==> src/rtl/lc3b_types.sv <==
// Shared LC-3b widths and the evict write buffer state encoding.
package lc3b_types;

  localparam int unsigned WORD_W  = 16;
  localparam int unsigned LINE_W  = 128;
  localparam int unsigned TAG_LSB = 4;

  typedef logic [WORD_W-1:0] lc3b_word;
  typedef logic [LINE_W-1:0] l1_cache_line;

  typedef enum logic [1:0] {
    IDLE    = 2'd0,
    RD_PMEM = 2'd1,
    DRAIN   = 2'd2,
    DONE    = 2'd3
  } ewb_state_t;

  // Two addresses fall in the same cache line when bits [15:4] agree.
  function automatic logic tag_eq(input lc3b_word a, input lc3b_word b);
    return a[WORD_W-1:TAG_LSB] == b[WORD_W-1:TAG_LSB];
  endfunction

endpackage

==> src/rtl/ewb_control.sv <==
// Sequencing FSM for the evict write buffer; datapath strobes are _c outputs.
// Build option EWB_READ_HIT_EN: serve line-matching reads from the buffer.
module ewb_control
  import lc3b_types::*;
(
  input  logic clk,
  input  logic rst_n,
  input  logic i_read,
  input  logic i_write,
  input  logic i_valid,
  input  logic i_hit,
  input  logic i_pmem_resp,
  output logic o_pmem_read,
  output logic o_pmem_write,
  output logic o_resp,
  output logic o_capture_c,
  output logic o_rdata_ld_c,
  output logic o_clear_c,
  output logic o_rd_addr_ld_c,
  output logic o_drain_ld_c
);

  ewb_state_t r_state;
  ewb_state_t w_next;
  logic       w_resp;
  logic       r_pmem_read;
  logic       r_pmem_write;
  logic       r_resp;

  // State and registered handshake outputs.
  always_ff @(posedge clk) begin
    if (!rst_n) begin
      r_state      <= IDLE;
      r_pmem_read  <= 1'b0;
      r_pmem_write <= 1'b0;
      r_resp       <= 1'b0;
    end else begin
      r_state      <= w_next;
      r_pmem_read  <= (w_next == RD_PMEM);
      r_pmem_write <= (w_next == DRAIN);
      r_resp       <= w_resp;
    end
  end

  always_comb begin
    w_next         = r_state;
    w_resp         = 1'b0;
    o_capture_c    = 1'b0;
    o_rdata_ld_c   = 1'b0;
    o_clear_c      = 1'b0;
    o_rd_addr_ld_c = 1'b0;
    o_drain_ld_c   = 1'b0;
    unique case (r_state)
      IDLE: begin
        // Reads win over simultaneous writes; the write is dropped.
        if (i_read) begin
          if (i_hit) begin
`ifdef EWB_READ_HIT_EN
            o_rdata_ld_c = 1'b1;
            w_resp       = 1'b1;
            w_next       = DONE;
`else
            o_drain_ld_c = 1'b1;
            w_next       = DRAIN;
`endif
          end else begin
            o_rd_addr_ld_c = 1'b1;
            w_next         = RD_PMEM;
          end
        end else if (i_write) begin
          if (i_valid) begin
            o_drain_ld_c = 1'b1;
            w_next       = DRAIN;
          end else begin
            o_capture_c = 1'b1;
            w_resp      = 1'b1;
            w_next      = DONE;
          end
        end else if (i_valid) begin
          o_drain_ld_c = 1'b1;
          w_next       = DRAIN;
        end
      end
      RD_PMEM: begin
        if (i_pmem_resp) begin
          o_rdata_ld_c = 1'b1;
          w_resp       = 1'b1;
          w_next       = DONE;
        end
      end
      DRAIN: begin
        if (i_pmem_resp) begin
          o_clear_c = 1'b1;
          w_next    = IDLE;
        end
      end
      DONE: begin
        // Wait out the arbiter's late request drop before accepting again.
        if (!i_read && !i_write) w_next = IDLE;
      end
      default: w_next = IDLE;
    endcase
  end

  assign o_pmem_read  = r_pmem_read;
  assign o_pmem_write = r_pmem_write;
  assign o_resp       = r_resp;

endmodule

==> src/rtl/evict_write_buffer.sv <==
// Single-entry evict write buffer between L1 writebacks and physical memory.
// Build option EWB_READ_HIT_EN: forward buffered line on a read tag hit.
module evict_write_buffer
  import lc3b_types::*;
(
  input  logic         clk,
  input  logic         rst_n,
  input  logic         in_read,
  input  logic         in_write,
  input  lc3b_word     in_address,
  input  l1_cache_line in_wdata,
  output logic         out_resp,
  output l1_cache_line out_rdata,
  output logic         pmem_read,
  output logic         pmem_write,
  output lc3b_word     pmem_address,
  output l1_cache_line pmem_wdata,
  input  l1_cache_line pmem_rdata,
  input  logic         pmem_resp
);

  logic         r_valid;
  lc3b_word     r_addr;
  l1_cache_line r_line;
  l1_cache_line r_rdata;
  lc3b_word     r_pmem_address;
  l1_cache_line r_pmem_wdata;

  logic         w_hit;
  logic         w_capture;
  logic         w_rdata_ld;
  logic         w_clear;
  logic         w_rd_addr_ld;
  logic         w_drain_ld;
  l1_cache_line w_rdata_src;

  assign w_hit = r_valid && tag_eq(r_addr, in_address);

`ifdef EWB_READ_HIT_EN
  assign w_rdata_src = pmem_read ? pmem_rdata : r_line;
`else
  assign w_rdata_src = pmem_rdata;
`endif

  ewb_control u_ctrl (
    .clk            (clk),
    .rst_n          (rst_n),
    .i_read         (in_read),
    .i_write        (in_write),
    .i_valid        (r_valid),
    .i_hit          (w_hit),
    .i_pmem_resp    (pmem_resp),
    .o_pmem_read    (pmem_read),
    .o_pmem_write   (pmem_write),
    .o_resp         (out_resp),
    .o_capture_c    (w_capture),
    .o_rdata_ld_c   (w_rdata_ld),
    .o_clear_c      (w_clear),
    .o_rd_addr_ld_c (w_rd_addr_ld),
    .o_drain_ld_c   (w_drain_ld)
  );

  // Buffer entry, upstream read data and downstream request registers.
  always_ff @(posedge clk) begin
    if (!rst_n) begin
      r_valid        <= 1'b0;
      r_addr         <= '0;
      r_line         <= '0;
      r_rdata        <= '0;
      r_pmem_address <= '0;
      r_pmem_wdata   <= '0;
    end else begin
      if (w_capture) begin
        r_valid <= 1'b1;
        r_addr  <= in_address;
        r_line  <= in_wdata;
      end else if (w_clear) begin
        r_valid <= 1'b0;
      end
      if (w_rdata_ld) r_rdata <= w_rdata_src;
      if (w_rd_addr_ld) begin
        r_pmem_address <= in_address;
      end else if (w_drain_ld) begin
        r_pmem_address <= r_addr;
        r_pmem_wdata   <= r_line;
      end
    end
  end

  assign out_rdata    = r_rdata;
  assign pmem_address = r_pmem_address;
  assign pmem_wdata   = r_pmem_wdata;

endmodule

==> config.mk <==
export PLATFORM = asap7
export DESIGN_NAME = evict_write_buffer
export DESIGN_NICKNAME = d
export VERILOG_FILES = /design/src/rtl/lc3b_types.sv /design/src/rtl/ewb_control.sv /design/src/rtl/evict_write_buffer.sv
export SDC_FILE = /design/constraint.sdc
export NUM_CORES = 1
export LEC_CHECK = 0
export BUFFER_PORTS_ARGS = -buffer_cell BUFx2_ASAP7_75t_R
export CAP_MARGIN = 20
export CORE_MARGIN = 1
export CORE_UTILIZATION = 57
export CORNER = TC
export CTS_CLUSTER_DIAMETER = 20
export DETAILED_ROUTE_END_ITERATION = 10
export PLACE_DENSITY = 0.88
export SYNTH_ARGS = -nofsm -noshare
export SYNTH_HDL_FRONTEND = slang
export SYNTH_SLANG_ARGS = --single-unit
==> constraint.sdc <==
# times in ps, capacitances in fF
create_clock -name clk -period 530 [get_ports clk]
set_input_delay 26.5 -clock clk [delete_from_list [all_inputs] [get_ports clk]]
set_output_delay 26.5 -clock clk [all_outputs]
set_load 5 [all_outputs]
## Word-level counts from Yosys, hierarchy flattened

Index checks and enable logic that the tools add are counted.

- Eq/ne operators: 6
- Mux-type cells: 28
- Bitwise logic cells: 1
- Reductions and logical operators: 8

Operators with widths:

| operator | number |
|---|---|
| $mux W16 | 2 |
| $mux W1 | 17 |
| $mux W2 | 7 |
| $eq A12 B12 Y1 | 1 |
| $pmux W2 S4 | 1 |
| $eq A2 B2 Y1 const B | 3 |
| $eq A2 B1 Y1 const B | 2 |
| $reduce_bool A2 Y1 | 2 |
| $logic_and A1 B1 Y1 | 2 |
| $logic_not A1 Y1 | 2 |
| $logic_not A2 Y1 | 1 |
| $pmux W1 S2 | 1 |
| $reduce_and A2 Y1 | 1 |
| $not A1 Y1 | 1 |

- Bits in registers: 422
- Input port bits: 277
- Output and inout port bits: 275
- Logic and storage cells: 53

## Logic depth before layout (Yosys ltp)

- Word-level depth: 7
- Depth in mapped cells: 9

## By module

From an unflattened synthesis, not the netlist that was laid out.

- Cell total of the unflattened synthesis: 2023
- Area total of the unflattened synthesis: 253.371 um^2

Modules (own cells, without submodules):

| module | times used | cells an instance | area an instance (um^2) | seq. area each (um^2) |
|---|---|---|---|---|
| evict_write_buffer | 1 | 1986 | 249.143 | 121.597 |
| ewb_control | 1 | 37 | 4.228 | 1.458 |

## Worst setup path after synthesis

OpenSTA, ideal clock, no wires.

- Kind: reg2reg
- From: register r_addr[8]
- To: register r_pmem_wdata[100] (netlist: pmem_wdata[100])
- Library setup time: 20.2 ps
- Data arrival time: 308.6 ps
- Path slack: 201.1 ps
- Stages on the path, launching flop included: 9
- Clock period less this slack: 328.9 ps
- Cell sequence: DFFHQNx1 AO22x1 OR5x1 OR5x1 BUFx6f NAND2x1 BUFx3 BUFx3 OA211x2

- Cells in the longest elaborated chain, start to end: 7
- Elaborated cells between the ends (all ways): 10
- Those cells by class: eq/ne: 1; mux: 6; bitwise: 1; reduce/logical: 2

Ends and longest elaborated chain:

| item | RTL line | source |
|---|---|---|
| from (decl) | evict_write_buffer.sv:23 | `lc3b_word r_addr;` |
| from (signal assigned) | evict_write_buffer.sv:75 | `r_addr <= in_address;` |
| $eq A12 B12 Y1 (*) | lc3b_types.sv:20 | `return a[WORD_W-1:TAG_LSB] == b[WORD_W-1:TAG_LSB];` |
| $logic_and A1 B1 Y1 (*) | evict_write_buffer.sv:37 | `assign w_hit = r_valid && tag_eq(r_addr, in_address);` |
| $mux W1 | ewb_control.sv:57 | `if (i_hit) begin` |
| $mux W1 | ewb_control.sv:56 | `if (i_read) begin` |
| $mux W1 | ewb_control.sv:53 | `unique case (r_state)` |
| $not A1 Y1 (no source line) | - |  |
| $reduce_and A2 Y1 (no source line) (*) | - |  |
| to (signal assigned) | evict_write_buffer.sv:85 | `r_pmem_wdata <= r_line;` |
| to (decl) | evict_write_buffer.sv:27 | `l1_cache_line r_pmem_wdata;` |

Mark *: on every way between the ends. The rest lies on a longest branch, timed or not.
A chain may end at the register's enable or synchronous reset.

## Final worst setup path

- From: register u_ctrl.r_state[0]
- To: register r_pmem_wdata[31] (netlist: pmem_wdata[31])

- Cells in the longest elaborated chain, start to end: 4
- Elaborated cells between the ends (all ways): 5
- Those cells by class: mux: 2; bitwise: 1; reduce/logical: 2

Ends and longest elaborated chain:

| item | RTL line | source |
|---|---|---|
| from (decl) | ewb_control.sv:23 | `ewb_state_t r_state;` |
| from (signal assigned) | ewb_control.sv:38 | `r_state <= w_next;` |
| $logic_not A2 Y1 (*) | ewb_control.sv:53 |  |
| $mux W1 | ewb_control.sv:53 |  |
| $not A1 Y1 (no source line) | - |  |
| $reduce_and A2 Y1 (no source line) (*) | - |  |

Marked as above.

==> reports/metrics.yaml <==
viasPerCell: 7.66
hp-class: "in2reg"
path_clk_slew_ps: 20
drc_errors: 0
finalInstanceArea_um2: 350
synth.distinct_cells: 25
grtUsageTotal: 0.181
cts-root-buf: "BUFx4"
skew_ps: 9.44
peakVddDrop_v: 0.00408
net-switching-power_mw: 0.626
die_w_um: 22.7
cts_inserted_buffers: 48
cp-start-kind: "register"
cts_sinks: 422
syn_area_um2: 245
arrival_ps: 571
crit_chain: "AND3x1 > INVx1 > OR5x1 > BUFx10 > AO21x1 > OA211x2"
fin_crit_ps: 475
worstPathRequired_ps: 626
drive_gt1_frac: 0.632
clockPowerShare: 0.322
vias: 25500
avgSynthCellArea_um2: 0.130
cts_tree: "done"
p_leak_nw: 356
syn_nets: 2161
power.internal_mw: 1.66
diodes: 0
p_sw_frac: 0.274
die_y_um: 22.7
finalCritPeriodShare: 0.896
wirelength_um: 9700
nets: 3424
ios: 552
grt_max_degree: 224
total_power_mw: 2.29
wl_per_cell_um: 2.91
cts_max_level: 2
gp_congestion: 0.575
p_comb_frac: 0.210
rsz0062_at_grt: "no"
drt_iter0_markers: 900
seq_area_um2: 123
final_antenna_net_count: 0
cts_resized: 0
cts_hold_buf: 507
cp_max_fo: 144
setup_viol: 0
grt_overflow_total: 0
clock_path_buffers: 3
synth_warnings: 1
drv_cap: 0
grt_first_pass_wirelength_um: 11800
initial_core_util: 0.578
seqPwrFrac: 0.468
clk_latency_ps: 107
fin_tns_setup_ps: 0
area_growth_pct: 42.8
synthCells: 1884
fmax_mhz: 2110
crit_type: "reg2reg"
worst_pin_slew_ps: 372
report.final.slew_viol_count: 100
io_buffer_count: 551
dieArea_um2: 517
first_pass_iters: 4
slowest_delay_ps: 77
cp-end-kind: "register"
grt_pass1_vias: 21100
path_delay_family: "simple AND/OR/NAND/NOR gates"
ys_seq_elements: 422
dp_hpwl_um: 4250
postCtsSetupBuffers: 0
crit_slowest_cell: "AND3x1"
fillCellCount: 1152
p_per_area_mw_per_mm2: 6530
violations: "slew limit"
multiInputGateArea_um2: 92.0
status: "finished with violations"
dpl_cell_area_um2: 280
ys_seq_area_frac: 0.502
finalHoldViolCount: 0
slew-limit-headroom: -0.164
coreArea_um2: 424
rows: 76
path_buf_inv: 2
## worst paths after layout
| kind | from | end | slack (ps) | depth (start not counted) |
|---|---|---|---|---|
| worst max-delay path | u_ctrl.r_state[0] | pmem_wdata[31] | 55 | 6 |
| worst min register to register | r_addr[2] | pmem_address[2] | 73 | 2 |
| worst min-delay path | pmem_rdata[23] | out_rdata[23] | 3 | 5 |
| worst max register to register | u_ctrl.r_state[0] | pmem_wdata[31] | 55 | 6 |
## power groups by stage
stage	Clock, mW	Sequential (mW)	Combinational, mW
final	0.736	1.07	0.480
after detailed placement	0	1.09	0.337
after global routing	0.754	1.07	0.487
after CTS	0.710	1.07	0.409
after floorplan	0	1.09	0.247
after global placement	0	1.09	0.333
## cell families (layout without fill, tap and decap cells)
kind of cell / Yosys count / after routing / synth area share
AOI/OAI and AO/OA: 591 / 591 / 0.265
xor gates and xnor gates: 7 / 7 / 0.00458
buffers and inverters: 571 / 1864 / 0.123
DFF: 422 / 422 / 0.502
and+or+nand+nor: 293 / 293 / 0.105
## state kept, by name, summed over array words and instances, names as in the netlist
| signal | flops |
|---|---|
| out_rdata | 128 |
| u_ctrl.r_state | 2 |
| u_ctrl.o_pmem_read | 1 |
| u_ctrl.o_resp | 1 |
| u_ctrl.o_pmem_write | 1 |
| r_addr | 16 |
| pmem_address | 16 |
| r_valid | 1 |
| pmem_wdata | 128 |
| r_line | 128 |
## tightest hold or removal path, delay by kind of cell
family | cells | cell delay (ps)
compound gates | 1 | 30
buf+inv | 4 | 72
## final cells by class
class	count	area share
Multi-Input combinational cell	891	0.263
Tap cell	152	0.0127
Timing Repair Buffer	1369	0.289
Clock buffer	79	0.0322
Clock inverter	1	0.000208
Sequential cell	422	0.351
Inverter	415	0.0518
## cells in the final DEF (no fill, tap or decap)
cell type,instances
AND2x2,2
AND3x1,2
AND4x1,2
AO21x1,131
AO221x1,3
AO22x1,1
AO32x1,16
AOI211x1,1
AOI21x1,17
AOI221x1,1
BUFx10,7
BUFx2,1369
BUFx24,2
BUFx3,8
BUFx4,5
BUFx4f,8
BUFx6f,6
BUFx8,43
DFFHQNx1,422
INVx1,415
INVx3,1
NAND2x1,147
NOR2x1,2
OA211x2,401
OA21x2,19
OAI22x1,1
OR2x2,129
OR3x1,4
OR4x1,3
OR5x1,2
XNOR2x2,7
## synth_stat cells
master | count | area share
AOI21x1 | 17 | 0.0081
NOR2x1 | 2 | 0.00071
OR2x2 | 129 | 0.046
AND3x1 | 2 | 0.00071
BUFx2 | 134 | 0.040
AO32x1 | 16 | 0.0076
OR3x1 | 4 | 0.0014
DFFHQNx1 | 422 | 0.50
OA211x2 | 401 | 0.19
INVx1 | 415 | 0.074
BUFx3 | 15 | 0.0053
AND2x2 | 2 | 0.00071
OAI22x1 | 1 | 0.00059
XNOR2x2 | 7 | 0.0046
AO221x1 | 3 | 0.0018
OR5x1 | 2 | 0.00095
OR4x1 | 3 | 0.0012
AND4x1 | 2 | 0.00083
OA21x2 | 19 | 0.0079
NAND2x1 | 147 | 0.052
AOI211x1 | 1 | 0.00071
AOI221x1 | 1 | 0.00083
AO21x1 | 131 | 0.047
AO22x1 | 1 | 0.00053
BUFx6f | 7 | 0.0042
## layer usage
layer / wire length (um) / global-route usage / vias to the layer above
M1: - / - / 8692
M3: 4890 / 0.386 / 3352
M5: 798 / 0.0780 / 12
M2: 2380 / 0.351 / 12700
M7: 7 / 0 / -
M4: 1620 / 0.0687 / 730
M6: 9 / 0.000729 / 8
## stage by stage
step,hold WS [ps],instances,util,setup slack (ps)
3_5_place_dp,62.3,2449,0.661,134
2_1_floorplan,45.9,1884,-,201
3_3_place_gp,62.2,2449,0.661,146
4_1_cts,-29.8,3036,0.774,133
6_report,3.30,3329,0.826,55.1
5_1_grt,-1.85,3329,0.826,75.7
Power figures use the tool's default switching activity.
